===== src/rtl/basic_search_seq.sv =====
// CTU full-search sequencer: preload, current-block fetch, raster search, SAD drain.
// Define BASIC_SEARCH_SEQ_BEST_TRACK_EN to build in the best-SAD tracker.
module basic_search_seq #(
    parameter int SEARCH_COLS    = 32,
    parameter int SEARCH_ROWS    = 64,
    parameter int PRELOAD_CYCLES = 8,
    parameter int CUR_ROWS       = 8,
    parameter int SAD_LAT        = 3
) (
    input  logic        clk,
    input  logic        rst_n,
    input  logic        start,
    input  logic        abort,
    input  logic [17:0] sad32x32,
    output logic        busy,
    output logic        ref_begin_prepare,
    output logic        curr_rd_en,
    output logic        pe_begin_prepare,
    output logic [4:0]  search_column_count,
    output logic [6:0]  search_row_count,
    output logic        sad_tag_valid,
    output logic [17:0] best_sad,
    output logic [4:0]  best_col,
    output logic [6:0]  best_row,
    output logic        done
);

    localparam int MAX_A = (PRELOAD_CYCLES > CUR_ROWS) ? PRELOAD_CYCLES : CUR_ROWS;
    localparam int MAX_C = (MAX_A > SAD_LAT) ? MAX_A : SAD_LAT;
    localparam int CNT_W = (MAX_C > 1) ? $clog2(MAX_C) : 1;

    typedef enum logic [2:0] {
        S_IDLE,
        S_PRELOAD,
        S_CURLOAD,
        S_SEARCH,
        S_DRAIN,
        S_DONE
    } state_t;

    state_t             state_q, state_d;
    logic [CNT_W-1:0]   cnt_q, cnt_d;
    logic [4:0]         col_q, col_d;
    logic [6:0]         row_q, row_d;
    logic               busy_q, busy_d;
    logic               ref_q, ref_d;
    logic               curr_q, curr_d;
    logic               pe_q, pe_d;
    logic               done_q, done_d;

    logic [SAD_LAT-1:0] vld_q, vld_d;
    logic [4:0]         tcol_q [SAD_LAT];
    logic [4:0]         tcol_d [SAD_LAT];
    logic [6:0]         trow_q [SAD_LAT];
    logic [6:0]         trow_d [SAD_LAT];

    always_comb begin
        state_d = state_q;
        cnt_d   = cnt_q;
        col_d   = '0;
        row_d   = '0;
        case (state_q)
            S_IDLE: begin
                if (start) begin
                    state_d = S_PRELOAD;
                    cnt_d   = '0;
                end
            end
            S_PRELOAD: begin
                if (cnt_q == CNT_W'(PRELOAD_CYCLES - 1)) begin
                    state_d = S_CURLOAD;
                    cnt_d   = '0;
                end else begin
                    cnt_d = cnt_q + CNT_W'(1);
                end
            end
            S_CURLOAD: begin
                if (cnt_q == CNT_W'(CUR_ROWS - 1)) begin
                    state_d = S_SEARCH;
                    cnt_d   = '0;
                end else begin
                    cnt_d = cnt_q + CNT_W'(1);
                end
            end
            S_SEARCH: begin
                // Raster scan: column fastest, row advances on column wrap.
                if (col_q == 5'(SEARCH_COLS - 1)) begin
                    if (row_q == 7'(SEARCH_ROWS - 1)) begin
                        state_d = S_DRAIN;
                        cnt_d   = '0;
                    end else begin
                        row_d = row_q + 7'd1;
                    end
                end else begin
                    col_d = col_q + 5'd1;
                    row_d = row_q;
                end
            end
            S_DRAIN: begin
                if (cnt_q == CNT_W'(SAD_LAT - 1)) begin
                    state_d = S_DONE;
                    cnt_d   = '0;
                end else begin
                    cnt_d = cnt_q + CNT_W'(1);
                end
            end
            S_DONE: begin
                state_d = S_IDLE;
            end
            default: begin
                state_d = S_IDLE;
            end
        endcase

        if (abort) begin
            state_d = S_IDLE;
            cnt_d   = '0;
            col_d   = '0;
            row_d   = '0;
        end

        // Outputs are registered, so they are decoded from the next state.
        busy_d = (state_d != S_IDLE);
        ref_d  = (state_d == S_PRELOAD) && (state_q != S_PRELOAD);
        curr_d = (state_d == S_CURLOAD);
        pe_d   = (state_d == S_SEARCH) && (state_q != S_SEARCH);
        done_d = (state_d == S_DONE);
    end

    always_comb begin
        vld_d = '0;
        for (int i = 0; i < SAD_LAT; i++) begin
            tcol_d[i] = '0;
            trow_d[i] = '0;
        end
        if (!abort) begin
            vld_d[0]  = (state_q == S_SEARCH);
            tcol_d[0] = col_q;
            trow_d[0] = row_q;
            for (int i = 1; i < SAD_LAT; i++) begin
                vld_d[i]  = vld_q[i-1];
                tcol_d[i] = tcol_q[i-1];
                trow_d[i] = trow_q[i-1];
            end
        end
    end

    always_ff @(posedge clk) begin
        if (!rst_n) begin
            state_q <= S_IDLE;
            cnt_q   <= '0;
            col_q   <= '0;
            row_q   <= '0;
            busy_q  <= 1'b0;
            ref_q   <= 1'b0;
            curr_q  <= 1'b0;
            pe_q    <= 1'b0;
            done_q  <= 1'b0;
            vld_q   <= '0;
            for (int i = 0; i < SAD_LAT; i++) begin
                tcol_q[i] <= '0;
                trow_q[i] <= '0;
            end
        end else begin
            state_q <= state_d;
            cnt_q   <= cnt_d;
            col_q   <= col_d;
            row_q   <= row_d;
            busy_q  <= busy_d;
            ref_q   <= ref_d;
            curr_q  <= curr_d;
            pe_q    <= pe_d;
            done_q  <= done_d;
            vld_q   <= vld_d;
            for (int i = 0; i < SAD_LAT; i++) begin
                tcol_q[i] <= tcol_d[i];
                trow_q[i] <= trow_d[i];
            end
        end
    end

    assign busy                = busy_q;
    assign ref_begin_prepare   = ref_q;
    assign curr_rd_en          = curr_q;
    assign pe_begin_prepare    = pe_q;
    assign search_column_count = col_q;
    assign search_row_count    = row_q;
    assign sad_tag_valid       = vld_q[SAD_LAT-1];
    assign done                = done_q;

`ifdef BASIC_SEARCH_SEQ_BEST_TRACK_EN
    logic [17:0] best_sad_q, best_sad_d;
    logic [4:0]  best_col_q, best_col_d;
    logic [6:0]  best_row_q, best_row_d;

    // Strict less-than keeps the first position on ties; abort freezes the result.
    always_comb begin
        best_sad_d = best_sad_q;
        best_col_d = best_col_q;
        best_row_d = best_row_q;
        if (!abort) begin
            if (state_q == S_IDLE && start) begin
                best_sad_d = 18'h3FFFF;
                best_col_d = '0;
                best_row_d = '0;
            end else if (vld_q[SAD_LAT-1] && (sad32x32 < best_sad_q)) begin
                best_sad_d = sad32x32;
                best_col_d = tcol_q[SAD_LAT-1];
                best_row_d = trow_q[SAD_LAT-1];
            end
        end
    end

    always_ff @(posedge clk) begin
        if (!rst_n) begin
            best_sad_q <= 18'h3FFFF;
            best_col_q <= '0;
            best_row_q <= '0;
        end else begin
            best_sad_q <= best_sad_d;
            best_col_q <= best_col_d;
            best_row_q <= best_row_d;
        end
    end

    assign best_sad = best_sad_q;
    assign best_col = best_col_q;
    assign best_row = best_row_q;
`else
    logic unused_ok;
    assign unused_ok = ^{sad32x32, tcol_q[SAD_LAT-1], trow_q[SAD_LAT-1]};

    assign best_sad = '0;
    assign best_col = '0;
    assign best_row = '0;
`endif

endmodule


===== config.mk =====
export PLATFORM = asap7
export DESIGN_NAME = basic_search_seq
export DESIGN_NICKNAME = d
export VERILOG_FILES = /design/src/rtl/basic_search_seq.sv
export SDC_FILE = /design/constraint.sdc
export NUM_CORES = 1
export LEC_CHECK = 0
export ABC_CLOCK_PERIOD_IN_PS = 330
export BUFFER_PORTS_ARGS = -buffer_cell BUFx2_ASAP7_75t_R
export CAP_MARGIN = 20
export CELL_PAD_IN_SITES_DETAIL_PLACEMENT = 1
export CELL_PAD_IN_SITES_GLOBAL_PLACEMENT = 2
export CORE_MARGIN = 1
export CORE_UTILIZATION = 28
export CORNER = TC
export DETAILED_ROUTE_END_ITERATION = 10
export HOLD_SLACK_MARGIN = 5.0
export PLACE_DENSITY = 0.91
export SYNTH_ARGS = -nofsm -noshare
export SYNTH_HDL_FRONTEND = slang
export SYNTH_SLANG_ARGS = --single-unit

===== constraint.sdc =====
# times in ps, capacitances in fF
create_clock -name clk -period 330 [get_ports clk]
set_clock_uncertainty 15 [all_clocks]
set_input_delay 33 -clock clk [delete_from_list [all_inputs] [get_ports clk]]
set_output_delay 33 -clock clk [all_outputs]
set_load 10 [all_outputs]

===== asap7_excerpts/config.mk =====
# From asap7/config.mk (excerpt)
# The design's config.mk overrides what is set with ?=.
export DONT_USE_CELLS          = *x1p*_ASAP7* *xp*_ASAP7*
export DONT_USE_CELLS          += SDF* ICG*
export IO_PLACER_H             ?= M4
export IO_PLACER_V             ?= M5
export PLACE_DENSITY ?= 0.60
export MIN_ROUTING_LAYER       ?= M2
export MIN_CLK_ROUTING_LAYER   ?= M4
export MAX_ROUTING_LAYER       ?= M7

===== asap7_excerpts/tech.lef =====
# From asap7/lef/asap7_tech_1x_201209.lef (excerpt)
LAYER M2
  TYPE ROUTING ;
  DIRECTION HORIZONTAL ;
  WIDTH 0.018 ;
  PITCH 0.045 0.036 ;
END M2
LAYER M3
  TYPE ROUTING ;
  DIRECTION VERTICAL ;
  PITCH 0.036 ;
  WIDTH 0.018 ;
END M3
LAYER M4
  TYPE ROUTING ;
  DIRECTION HORIZONTAL ;
  PITCH 0.048 ;
  WIDTH 0.024 ;
END M4
LAYER M5
  TYPE ROUTING ;
  DIRECTION VERTICAL ;
  PITCH 0.048 ;
  WIDTH 0.024 ;
END M5
LAYER M6
  TYPE ROUTING ;
  DIRECTION HORIZONTAL ;
  PITCH 0.064 ;
  WIDTH 0.032 ;
END M6
LAYER M7
  TYPE ROUTING ;
  DIRECTION VERTICAL ;
  PITCH 0.064 ;
  WIDTH 0.032 ;
  TYPE ROUTING ;
  DIRECTION VERTICAL ;
END M7
# From asap7/lef/asap7sc7p5t_28_R_1x_220121a.lef (excerpt)
SITE asap7sc7p5t
  CLASS CORE ;
  SIZE 0.054 BY 0.270 ;
END asap7sc7p5t

===== asap7_excerpts/setRC.tcl =====
# From asap7/setRC.tcl (excerpt)
# kohm/um and fF/um, for estimates until the routed wires are extracted.
set_layer_rc -layer M2 -resistance 4.62311E-02 -capacitance 1.84542E-01
set_layer_rc -layer M3 -resistance 3.63251E-02 -capacitance 1.53955E-01
set_layer_rc -layer M4 -resistance 2.03083E-02 -capacitance 1.89434E-01
set_layer_rc -layer M5 -resistance 1.93005E-02 -capacitance 1.71593E-01
set_layer_rc -layer M6 -resistance 1.18619E-02 -capacitance 1.76146E-01
set_layer_rc -layer M7 -resistance 1.25311E-02 -capacitance 1.47030E-01
set_wire_rc -signal -resistance 3.23151E-02 -capacitance 1.73323E-01
set_wire_rc -clock -resistance 5.13971E-02 -capacitance 1.44549E-01

===== asap7_excerpts/cells.lib =====
/* An excerpt, not the whole library; the values are those that the flow read. It holds, for a
   selection of cell families, the type with the most total area after synthesis of the first run.
   It also covers part of the worst setup path after layout of the first run. Some of that path's
   arcs have their delay table, with only the index points near the path's slews and loads. Where
   several tables fit an arc's edges, the slowest sets its delay; tables that set no delay on this
   path are left out. Units and nominal conditions, the same in each file, are given once. Other
   cells, attributes and tables are omitted. */
/* asap7/lib/NLDM/asap7sc7p5t_AO_RVT_TT_nldm_211120.lib.gz */
library (asap7sc7p5t_AO_RVT_TT_nldm_211120) {
  delay_model : table_lookup;
  capacitive_load_unit (1,ff);
  leakage_power_unit : "1pW";
  time_unit : "1ps";
  voltage_unit : "1V";
  input_threshold_pct_fall : 50;
  input_threshold_pct_rise : 50;
  nom_temperature : 25;
  nom_voltage : 0.7;
  output_threshold_pct_fall : 50;
  output_threshold_pct_rise : 50;
  slew_lower_threshold_pct_fall : 10;
  slew_lower_threshold_pct_rise : 10;
  slew_upper_threshold_pct_fall : 90;
  slew_upper_threshold_pct_rise : 90;
  operating_conditions (PVT_0P7V_25C) {
    process : 1;
    temperature : 25;
    voltage : 0.7;
  }
  lu_table_template (delay_template_7x7_x1) {
    variable_1 : input_net_transition;
    variable_2 : total_output_net_capacitance;
  }
  cell (AO32x1_ASAP7_75t_R) {
    area : 0.11664;
    pin (Y) {
      direction : output;
      function : "(A1 * A2 * A3) + (B1 * B2)";
      timing () {
        related_pin : "A1";
        timing_sense : positive_unate;
        timing_type : combinational;
        when : "(A2 * A3 * B1 * !B2)";
        cell_rise (delay_template_7x7_x1) {
          index_1 ("10, 20, 40");
          index_2 ("2.88, 5.76");
          values ( \
            "33.9073, 45.7506", \
            "36.9955, 48.848", \
            "42.2227, 54.1182" \
          );
        }
      }
    }
    pin (A1) {
      direction : input;
      capacitance : 0.502399;
    }
    pin (A2) {
      direction : input;
      capacitance : 0.416872;
    }
    pin (A3) {
      direction : input;
      capacitance : 0.465327;
    }
    pin (B1) {
      direction : input;
      capacitance : 0.443051;
    }
    pin (B2) {
      direction : input;
      capacitance : 0.401133;
    }
  }
}
/* asap7/lib/NLDM/asap7sc7p5t_INVBUF_RVT_TT_nldm_220122.lib.gz */
library (asap7sc7p5t_INVBUF_RVT_TT_nldm_211120) {
  lu_table_template (delay_template_7x7_x1) {
    variable_1 : input_net_transition;
    variable_2 : total_output_net_capacitance;
  }
  cell (BUFx2_ASAP7_75t_R) {
    area : 0.0729;
    leakage_power () {
      value : 136.426;
    }
    pin (Y) {
      direction : output;
      function : "A";
      timing () {
        related_pin : "A";
        timing_sense : positive_unate;
        timing_type : combinational;
        cell_rise (delay_template_7x7_x1) {
          index_1 ("5, 10, 20");
          index_2 ("1.44, 2.88");
          values ( \
            "17.1391, 20.4947", \
            "18.9382, 22.2233", \
            "22.2077, 25.515" \
          );
        }
      }
    }
    pin (A) {
      direction : input;
      capacitance : 0.534279;
    }
  }
  cell (INVx1_ASAP7_75t_R) {
    area : 0.04374;
    leakage_power () {
      value : 51.1588;
    }
    pin (Y) {
      direction : output;
      function : "!A";
    }
    pin (A) {
      direction : input;
      capacitance : 0.619928;
    }
  }
}
/* asap7/lib/NLDM/asap7sc7p5t_SEQ_RVT_TT_nldm_220123.lib */
library (asap7sc7p5t_SEQ_RVT_TT_nldm_220123) {
  lu_table_template (delay_template_7x7) {
    variable_1 : input_net_transition;
    variable_2 : total_output_net_capacitance;
  }
  cell (DFFHQNx1_ASAP7_75t_R) {
    area : 0.2916;
    leakage_power () {
      value : 229.737;
    }
    pin (QN) {
      direction : output;
      function : "IQN";
      timing () {
        related_pin : "CLK";
        timing_sense : non_unate;
        timing_type : rising_edge;
        cell_fall (delay_template_7x7) {
          index_1 ("20, 40, 80, 160");
          index_2 ("1.44, 2.88, 5.76");
          values ( \
            "55.6394, 63.9543, 76.3841", \
            "61.2689, 69.5821, 82.014", \
            "69.0054, 77.3232, 89.7627", \
            "79.4393, 87.7537, 100.194" \
          );
        }
      }
    }
    pin (CLK) {
      direction : input;
      capacitance : 0.474736;
    }
    pin (D) {
      direction : input;
      capacitance : 0.558822;
    }
    ff (IQN,IQNN) {
      clocked_on : "CLK";
      next_state : "!D";
    }
  }
}
/* asap7/lib/NLDM/asap7sc7p5t_SIMPLE_RVT_TT_nldm_211120.lib.gz */
library (asap7sc7p5t_SIMPLE_RVT_TT_nldm_211120) {
  lu_table_template (delay_template_7x7_x1) {
    variable_1 : input_net_transition;
    variable_2 : total_output_net_capacitance;
  }
  cell (AND3x1_ASAP7_75t_R) {
    area : 0.08748;
    leakage_power () {
      value : 100.76;
    }
    pin (Y) {
      direction : output;
      function : "(A * B * C)";
    }
    pin (A) {
      direction : input;
      capacitance : 0.589755;
    }
    pin (B) {
      direction : input;
      capacitance : 0.553015;
    }
    pin (C) {
      direction : input;
      capacitance : 0.55229;
    }
  }
  cell (AND3x4_ASAP7_75t_R) {
    area : 0.20412;
    pin (Y) {
      direction : output;
      function : "(A * B * C)";
      timing () {
        related_pin : "C";
        timing_sense : positive_unate;
        timing_type : combinational;
        cell_rise (delay_template_7x7_x1) {
          index_1 ("20, 40");
          index_2 ("2.88, 5.76");
          values ( \
            "31.2124, 35.4305", \
            "34.5504, 38.8005" \
          );
        }
      }
    }
    pin (A) {
      direction : input;
      capacitance : 0.994911;
    }
    pin (B) {
      direction : input;
      capacitance : 0.952843;
    }
    pin (C) {
      direction : input;
      capacitance : 0.984791;
    }
  }
  cell (NOR2x2_ASAP7_75t_R) {
    area : 0.1458;
    pin (Y) {
      direction : output;
      function : "(!A * !B)";
      timing () {
        related_pin : "A";
        timing_sense : negative_unate;
        timing_type : combinational;
        cell_rise (delay_template_7x7_x1) {
          index_1 ("20, 40, 80");
          index_2 ("2.88, 5.76, 11.52");
          values ( \
            "16.5588, 22.3175, 33.6461", \
            "20.3832, 27.1956, 38.9716", \
            "25.7308, 34.2541, 48.2989" \
          );
        }
      }
    }
    pin (A) {
      direction : input;
      capacitance : 1.93079;
    }
    pin (B) {
      direction : input;
      capacitance : 2.05083;
    }
  }
  cell (OR5x1_ASAP7_75t_R) {
    area : 0.11664;
    pin (Y) {
      direction : output;
      function : "(A) + (B) + (C) + (D) + (E)";
      timing () {
        related_pin : "D";
        timing_sense : positive_unate;
        timing_type : combinational;
        cell_fall (delay_template_7x7_x1) {
          index_1 ("20, 40");
          index_2 ("2.88, 5.76, 11.52");
          values ( \
            "59.6515, 71.5095, 92.0576", \
            "63.1926, 75.0521, 95.6129" \
          );
        }
      }
    }
    pin (A) {
      direction : input;
      capacitance : 0.516661;
    }
    pin (B) {
      direction : input;
      capacitance : 0.469667;
    }
    pin (C) {
      direction : input;
      capacitance : 0.468006;
    }
    pin (D) {
      direction : input;
      capacitance : 0.468636;
    }
    pin (E) {
      direction : input;
      capacitance : 0.505944;
    }
  }
}

Word level (Yosys, flattened, before mapping) --
Cells that the tools add are included.
Storage, ports and cells: memory bits (read-only) 0, output and inout port bits 48, logic and storage cells 57, memory bits (writable) 0, memories 0, register bits after elaboration 26, latch bits 0
Operators by class: div/mod/pow operators 0, $lt $le $gt $ge 0, multiplexer cells 15, eq/ne operators 17, add/subtract/negate cells 3, bitwise operators 2, shift operators 0, reduce and logical (&&, ||, !) cells 10, $mul 0
Operators with widths (count):
- 2-to-1 mux 3 bit | 12
- equality test 3 x 2 -> 1 bit (second input constant) | 5
- case mux 3 bit (5 select lines) | 1
- case mux 3 bit (4 select lines) | 1
- equality test 3 bit (second input constant) | 3
- adder 7 x 1 -> 7 bit (second input constant) | 1
- equality test 7 x 6 -> 1 bit (second input constant) | 1
- 2-to-1 mux 7 bit | 1
- equality test 3 x 1 -> 1 bit (second input constant) | 2
- inequality test 2 bit (second input constant) | 3
- adder 5 x 1 -> 5 bit (second input constant) | 1
- equality test 5 bit (second input constant) | 1
- AND reduction 4 bit | 1
- nonzero test 4 bit | 1
- OR reduction 2 bit | 2
- OR reduction 4 bit | 1
- adder 3 x 1 -> 3 bit (second input constant) | 1
- zero test 3 bit | 1
- inequality test 3 x 1 -> 1 bit (second input constant) | 1
- inequality test 3 x 2 -> 1 bit (second input constant) | 1
- nonzero test 3 bit | 1
- OR reduction 3 bit | 1
- logical AND 1 bit | 2
- inverter 1 bit | 2

Logic depth before layout (Yosys ltp) --
Gate-level depths: netlist of the first run.
depth in word-level cells 7, mapped depth 7

Least setup slack after synthesis of the first run --
Ideal clock, no wire load.
kind register to register, from register row_q[3] (netlist: search_row_count[3]), to register busy_q (netlist: busy), setup slack 42.4 ps, stages on the path, launching flop included 7, data required time 308.6 ps, setup time 6.4 ps, data arrival time 266.2 ps, period minus slack after synthesis 287.6 ps, cells stage by stage DFFHQNx1 INVx1 AND4x2 NAND2x2 AO32x1 BUFx6f OR3x2
On the way: word-level cells in the longest chain between the ends 6
RTL lines:
- start: declaration | line 44 | logic [6:0] row_q, row_d;
- start signal: assignment | line 168 | row_q <= row_d;
- equality test 7 x 6 -> 1 bit | line 88 | if (row_q == 7'(SEARCH_ROWS - 1)) begin
- 2-to-1 mux 3 bit | line 88
- 2-to-1 mux 3 bit | line 87 | if (col_q == 5'(SEARCH_COLS - 1)) begin
- case mux 3 bit (5 select lines) | line 62 | case (state_q)
- 2-to-1 mux 3 bit | line 115 | if (abort) begin
- nonzero test 3 bit | line 123 | busy_d = (state_d != S_IDLE);
- end signal: assignment | line 169 | busy_q <= busy_d;
- end: declaration | line 45 | logic busy_q, busy_d;
Every way passes these cells. A chain may end at the register's enable or synchronous reset.

Final worst setup path of the first run --
from register col_q[3] (netlist: search_column_count[3]), to register state_q[2]
On the way: word-level cells in the longest chain between the ends 4
RTL lines:
- start: declaration | line 43 | logic [4:0] col_q, col_d;
- start signal: assignment | line 167 | col_q <= col_d;
- equality test 5 bit | line 87
- 2-to-1 mux 3 bit | line 87
- case mux 3 bit (5 select lines) | line 62
- 2-to-1 mux 3 bit | line 115
- end signal: assignment | line 165 | state_q <= state_d;
- end: declaration | line 41 | state_t state_q, state_d;
Every way passes these cells.

Cells and area after synthesis of the first run, for the excerpt's cell types --
Instances and area:
- DFFHQNx1 | count 26, area 7.582 µm²
- BUFx2 | count 32, area 2.333 µm²
- INVx1 | count 25, area 1.094 µm²
- AND3x1 | count 12, area 1.050 µm²
- AO32x1 | count 4, area 0.467 µm²
- AND3x4 | count 1, area 0.204 µm²
- NOR2x2 | count 1, area 0.146 µm²
- OR5x1 | count 1, area 0.117 µm²
- other types (27) | count 70, area 7.480 µm²
- all cells | count 172, area 20.470 µm²

Cell delays on the worst setup path of the routed design of the first run --
With extracted wires. A load is pins plus wire; the timer also models wire resistance, so a delay can differ from the table's value at that load.
Start of the path: kind register to register, launch clock arrival 52.4 ps
Arcs:
- DFFHQNx1 | arc CLK to QN, edge in and out rise to fall, wire delay to the input 0.0 ps, input slew 47.6 ps, fanout 4, output load 2.84 fF, cell delay 70.7 ps, arrival at the output 123.1 ps
- OR5x1 | arc D to Y, edge in and out fall to fall, wire delay to the input 0.2 ps, input slew 35.1 ps, fanout 7, output load 7.06 fF, cell delay 77.8 ps, arrival at the output 201.2 ps
- NOR2x2 | arc A to Y, edge in and out fall to rise, wire delay to the input 2.1 ps, input slew 62.7 ps, fanout 5, output load 5.20 fF, cell delay 29.4 ps, arrival at the output 232.6 ps
- AO32x1 | arc A1 to Y, edge in and out rise to rise, wire delay to the input 0.5 ps, input slew 35.9 ps, fanout 3, output load 2.91 fF, cell delay 41.1 ps, arrival at the output 274.3 ps
- AND3x4 | arc C to Y, edge in and out rise to rise, wire delay to the input 0.3 ps, input slew 32.6 ps, fanout 2, output load 1.43 fF, cell delay 31.2 ps, arrival at the output 305.7 ps
- BUFx2 | arc A to Y, edge in and out rise to rise, wire delay to the input 0.1 ps, input slew 12.0 ps, fanout 1, output load 0.62 fF, cell delay 17.7 ps, arrival at the output 323.5 ps
End of the path: data arrival time 323.6 ps, data required time 358.1 ps, setup slack 34.6 ps

==> flow_metrics.env, run 1 <==
export IMPL_crit_reg2reg_launch="search_column_count[3]"
export IMPL_fillers=447
export IMPL_path_class="reg2reg"
export IMPL_fin_crit_sh_pct=89.5
export IMPL_drt_first_pass_iters=2
export IMPL_grt_pass1_wl_um=571
export IMPL_cts_clk_slew_worst_paths_ps=48
export IMPL_viasPerCell=5.26
export IMPL_core_region_area_sq_um=71.0
export IMPL_ys_seq_elements=26
export IMPL_hold_viol_final=0
export IMPL_place_gp_congestion=0.493
export IMPL_synth_cell_types=35
export IMPL_cts_sinks=26
export IMPL_required_ps=358
export IMPL_maxCapViolCount=0
export IMPL_fp_dieW_um=10.6
export IMPL_fmax_mhz=3380
export IMPL_nNetsFinal=217
export IMPL_die_h_um=10.6
export IMPL_ir_drop_v=0.00135
export IMPL_reg2reg_to="state_q[2]"
export IMPL_track_usage_pct=3.91
export IMPL_num_vias=1347
export IMPL_slew_violations=0
export IMPL_worstHoldEndpoint="state_q[1]"
export IMPL_die_area_sq_um=111
export IMPL_power_uw=167
export IMPL_drive_above_1_share_pct=27.3
export IMPL_status="complete, no violations"
export IMPL_hpwl_um=289
export IMPL_hold_depth=3
export IMPL_avgRoutedWirePerCell_um=1.38
export IMPL_p_leak_uw=0.0188
export IMPL_cts_buffers=3
export IMPL_ctsResizeCount=0
export IMPL_synth_area_sq_um=20.5
export IMPL_slew_headroom_pct=78.2
export IMPL_numPortBuffers=21
export IMPL_rsz0062_at_grt="false"
export IMPL_path_max_fanout=7
export IMPL_core_rowCount=31
export IMPL_grt_pass1_vias=1359
export IMPL_drtIter0Drc=21
export IMPL_startpoint_type="flop"
export IMPL_gr_total_overflow=0
export IMPL_start_util_pct=28.8
export IMPL_final_cell_mix="TIELOx1, BUFx2, DFFHQNx1"
export IMPL_placed_cell_area_sq_um=22.4
export IMPL_cts_buffer_depth=2
export IMPL_syn_to_final_growth_pct=11.8
export IMPL_final_setup_tns_ps=0
export IMPL_ys_seq_area_share_pct=37.0
export IMPL_drt_wl_total_um=354
export IMPL_syn_inst=172
export IMPL_tightest_slew_ps=69.8
export IMPL_cts_tree="built"
export IMPL_drc=0
export IMPL_setup_viol=0
export IMPL_whs_ps=9.88
export IMPL_antenna_cells=0
export IMPL_ff2ff_setup_slack_ps=35
export IMPL_rr_worst_depth=5
export IMPL_min_delay_start="rst_n"
export IMPL_grt_max_degree=16
export IMPL_powerDensity_nw_per_um2=7310
export IMPL_postRouteAntennaNets=0
export IMPL_clk_latency_ps=53
export IMPL_final_common_cell="TIELOx1"
export IMPL_yosys_warnings=1
export IMPL_hold_path_class="in2reg"
export IMPL_avgSynthCellArea_sq_um=0.119
export IMPL_cts_root_buf="BUFx2"
export IMPL_finalCriticalPeriod_ps=295
export IMPL_cp_data_arrival_time_ps=324
export IMPL_end_kind="flop"
export IMPL_io_pins=70
export IMPL_fin_area_sq_um=22.9
export IMPL_htree_levels=1
## cell type report
type | instances | area [sq um] | share of cell area (%)
clock buffers | 3 | 0.219 | 0.956
inverters | 26 | 1.15 | 5.04
flip-flops and latches | 26 | 7.58 | 33.1
well taps | 62 | 1.81 | 7.90
multi-input cells | 83 | 8.89 | 38.9
clock inverters | 1 | 0.0729 | 0.319
repair buffers | 25 | 1.84 | 8.03
tie cells | 30 | 1.31 | 5.74
## worst max path at each step
stage                           startpoint  depth (start not counted)          to
detailed placement  search_column_count[3]                          5    cnt_q[0]
CTS                 search_column_count[3]                          5  state_q[2]
finish              search_column_count[3]                          5  state_q[2]
global route        search_column_count[3]                          5  state_q[2]
global placement    search_column_count[3]                          5    cnt_q[0]
floorplan              search_row_count[3]                          6        busy
## registers in the layout, summed over array words and instances, names as in the netlist
signal               cells
busy                     1
cnt_q                    3
curr_rd_en               1
done                     1
pe_begin_prepare         1
ref_begin_prepare        1
search_column_count      5
search_row_count         7
state_q                  3
vld_q                    3
## worst max-delay path, cell delays in order (launching register included)
cell	delay (ps)
DFFHQNx1	71
OR5x1	78
NOR2x2	29
AO32x1	41
AND3x4	31
BUFx2	18
## Yosys cell counts
cell type	count	area, sq um
BUFx2	32	2.33
DFFHQNx1	26	7.58
INVx1	25	1.09
AND3x1	12	1.05
NAND2x1	8	0.700
OR3x1	7	0.612
AND2x2	6	0.525
AND4x1	5	0.510
AO21x1	5	0.437
AOI21x1	5	0.583
AO32x1	4	0.467
NOR2x1	4	0.350
OAI21x1	3	0.350
OR2x2	3	0.262
BUFx3	2	0.175
BUFx6f	2	0.292
OA21x2	2	0.204
OR3x2	2	0.204
OR4x1	2	0.204
XNOR2x2	2	0.321
AND3x4	1	0.204
AND4x2	1	0.117
AND5x1	1	0.117
AO211x2	1	0.233
AO221x1	1	0.146
AO31x2	1	0.233
AOI221x1	1	0.204
INVx2	1	0.0583
NAND2x2	1	0.146
NOR2x2	1	0.146
OA211x2	1	0.117
OR5x1	1	0.117
TIELOx1	1	0.0437
XNOR2x1	1	0.175
XOR2x2	1	0.160
## logic make-up after synthesis
logic type      synth area share, %
xor+xnor                       3.21
flops                          37.0
other cells                   0.214
simple gates                   25.7
buf+inv                        19.3
compound gates                 14.5
## report_power, final
group | internal, uW | switching (uW)
combinational | 4.27 | 28.8
clock | 10.8 | 29.9
sequential | 92.9 | 0.601
total | 108 | 59.2
## per-layer routing
| layer | routed length (um) | track usage (%) | up-vias |
|---|---|---|---|
| M1 | - | - | 548 |
| M2 | 139 | 8.06 | 699 |
| M3 | 158 | 7.49 | 70 |
| M4 | 37 | 2.45 | 30 |
| M5 | 18 | 1.14 | 0 |
| M6 | 0 | 0 | 0 |
| M7 | 0 | 0 | - |
## stage by stage
step / instances / setup slack [ps] / util [%]
after global placement: 249 / 41.8 / 31.5
after floorplan: 201 / 42.4 / -
final: 256 / 34.6 / 32.2
after detailed placement: 249 / 40.9 / 31.5
after global routing: 256 / 27.2 / 32.2
after CTS: 256 / 34.5 / 32.2
## repair_timing
item | CTS | global route
hold endpoints to repair | 7 | 0
hold buffers | 3 | 0
setup buffers | 0 | 0
(Power assumes the default switching activity.)
==> run 2: changes to the inputs <==
ABC_AREA = 1   (was unset)
REMOVE_ABC_BUFFERS = 1   (was unset)
==> flow_metrics.env, run 2 <==
export IMPL_htree_levels=1
export IMPL_drive_above_1_share_pct=21.7
export IMPL_multiInputGateArea_sq_um=9.89
export IMPL_status="complete, no violations"
export IMPL_track_usage_pct=3.87
export IMPL_yosys_top_cells_area="DFFHQNx1, NAND2x1, BUFx2"
export IMPL_power_uw=172
export IMPL_yosys_warnings=1
export IMPL_tightest_slew_ps=63.4
export IMPL_synth_cell_types=24
export IMPL_ys_seq_area_share_pct=35.2
export IMPL_viasPerCell=4.56
export IMPL_die_h_um=10.8
export IMPL_core_rowCount=32
export IMPL_synth_most_common_cell="INVx1"
export IMPL_numPortBuffers=21
export IMPL_cts_buffers=3
export IMPL_maxCapViolCount=0
export IMPL_fillers=482
export IMPL_final_cell_mix="INVx1, TIELOx1, NAND2x1"
export IMPL_io_pins=70
export IMPL_drt_first_pass_iters=2
export IMPL_hpwl_um=291
export IMPL_fin_crit_sh_pct=86.3
export IMPL_synth_commonest_cells="INVx1, BUFx2, NAND2x1"
export IMPL_syn_to_final_growth_pct=13.5
export IMPL_syn_inst=195
export IMPL_ys_seq_elements=26
export IMPL_cts_sinks=26
export IMPL_final_setup_tns_ps=0
export IMPL_path_max_fanout=10
export IMPL_grt_pass1_vias=1340
export IMPL_fp_dieW_um=10.8
export IMPL_die_area_sq_um=116
export IMPL_nNetsFinal=244
export IMPL_hold_path_class="in2reg"
export IMPL_cts_buffer_depth=2
export IMPL_start_util_pct=28.5
export IMPL_cts_setup_buffers=0
export IMPL_ir_drop_v=0.00200
export IMPL_synth_ff_type="DFFHQNx1"
export IMPL_async_reset_ff_share_pct=0
export IMPL_seq_area_sq_um=7.58
export IMPL_slew_violations=0
export IMPL_cts_hold_buf=2
export IMPL_cts_clk_slew_worst_paths_ps=45
export IMPL_dr_wl_m3_um=141
export IMPL_ctsResizeCount=0
export IMPL_postRouteAntennaNets=0
export IMPL_drt_m2_wl_um=137
export IMPL_num_vias=1299
export IMPL_synth_area_sq_um=21.6
export IMPL_end_kind="flop"
export IMPL_yosysTopAreaCellShare_pct=35.2
export IMPL_hold_viol_final=0
export IMPL_powerDensity_nw_per_um2=7030
export IMPL_gr_total_overflow=0
export IMPL_largest_reg_flops=7
export IMPL_clk_latency_ps=51
export IMPL_setup_viol=0
export IMPL_core_region_area_sq_um=75.6
export IMPL_slew_headroom_pct=80.2
export IMPL_grt_pass1_wl_um=575
export IMPL_p_leak_uw=0.0193
export IMPL_startpoint_type="flop"
export IMPL_fmax_mhz=3510
export IMPL_cts_root_buf="BUFx2"
export IMPL_grt_max_degree=15
export IMPL_drc=0
export IMPL_drtIter0Drc=17
export IMPL_cts_tree="built"
export IMPL_setup_ws_ps=45.2
export IMPL_path_class="reg2reg"
export IMPL_avgRoutedWirePerCell_um=1.20
export IMPL_place_gp_congestion=0.520
export IMPL_cp_data_arrival_time_ps=310
export IMPL_required_ps=355
export IMPL_final_common_cell="INVx1"
export IMPL_drt_wl_total_um=343
export IMPL_finalCriticalPeriod_ps=285
export IMPL_route_m4_wl_um=42
export IMPL_pre_cts_ws_ps=48.4
export IMPL_synth_largest_area_cell="DFFHQNx1"
export IMPL_antenna_cells=0
export IMPL_rsz0062_at_grt="false"
export IMPL_avgSynthCellArea_sq_um=0.111
[run 2: cell types whose count changed after synthesis, sizes merged, moves of 3 or more]
cell / before / now
NOR2: 5 / 27
NAND2: 9 / 30
INV: 26 / 37
OR3: 9 / 1
AND3: 13 / 7
AND4: 6 / 1
BUF: 36 / 31
AO32: 4 / 0
OAI21: 3 / 6
XNOR2: 3 / 0
[run 2: power breakdown]
part,internal (uW),total [uW],switching [uW],leakage [uW]
Sequential,93.2,94.1,0.873,0.00570
Combinational,4.31,34.5,30.2,0.0132
Clock,15.0,43.5,28.6,0.000341
Total,112,172,59.6,0.0193
[run 2: path summary, 6_finish.rpt]
| check | startpoint | depth (start not counted) | slack (ps) | to |
|---|---|---|---|---|
| setup reg to reg | search_column_count[0] | 8 | 45 | pe_begin_prepare |
| hold / removal | rst_n | 4 | 5 | state_q[2] |
| hold reg to reg | vld_q[0] | 1 | 30 | vld_q[1] |
| setup / recovery | search_column_count[0] | 8 | 45 | pe_begin_prepare |
[run 2: layer usage]
layer	vias to the layer above	part of all wire [%]	global-route usage, %
M1	573	-	-
M2	639	40	8.06
M3	62	41	6.88
M4	25	12	2.58
M5	0	6.4	1.64
M6	0	0	0
M7	-	0	0
[run 2: area by class of cell]
| type | count | share of cell area [%] |
|---|---|---|
| Multi-Input combinational cell | 100 | 40.4 |
| Sequential cell | 26 | 31.0 |
| Tap cell | 64 | 7.63 |
| Timing Repair Buffer | 24 | 7.21 |
| Inverter | 37 | 7.03 |
| Tie cell | 30 | 5.36 |
| Clock buffer | 4 | 1.37 |
[run 2: stage by stage]
step | std cells | cell area (sq um) | util, % | hold WS, ps
floorplan | 193 | 20.5 | - | 29.9
global placement | 279 | 24.0 | 31.7 | 34.0
detailed placement | 279 | 24.0 | 31.7 | 34.6
CTS | 285 | 24.5 | 32.4 | 5.61
global route | 285 | 24.5 | 32.4 | 5.01
finish | 285 | 24.5 | 32.4 | 5.34
[run 2: logic make-up after synthesis]
| group | count (synthesis) | share of synthesized area [%] |
|---|---|---|
| buffers and inverters | 68 | 18.8 |
| flip-flops | 26 | 35.2 |
| AND/OR/NAND/NOR | 77 | 34.3 |
| AO/OA/AOI/OAI | 22 | 10.8 |
| XOR/XNOR | 1 | 0.744 |
| other | 1 | 0.203 |
[run 2: critical path, cell delays in order (launching register included)]
cell and delay [ps]:
DFFHQNx1 78, NOR2x2 26, NAND2x2 23, NOR2x2 26, AOI21x1 28, INVx3 20
AOI21x1 27, NAND2x1 16, NOR2x1 12
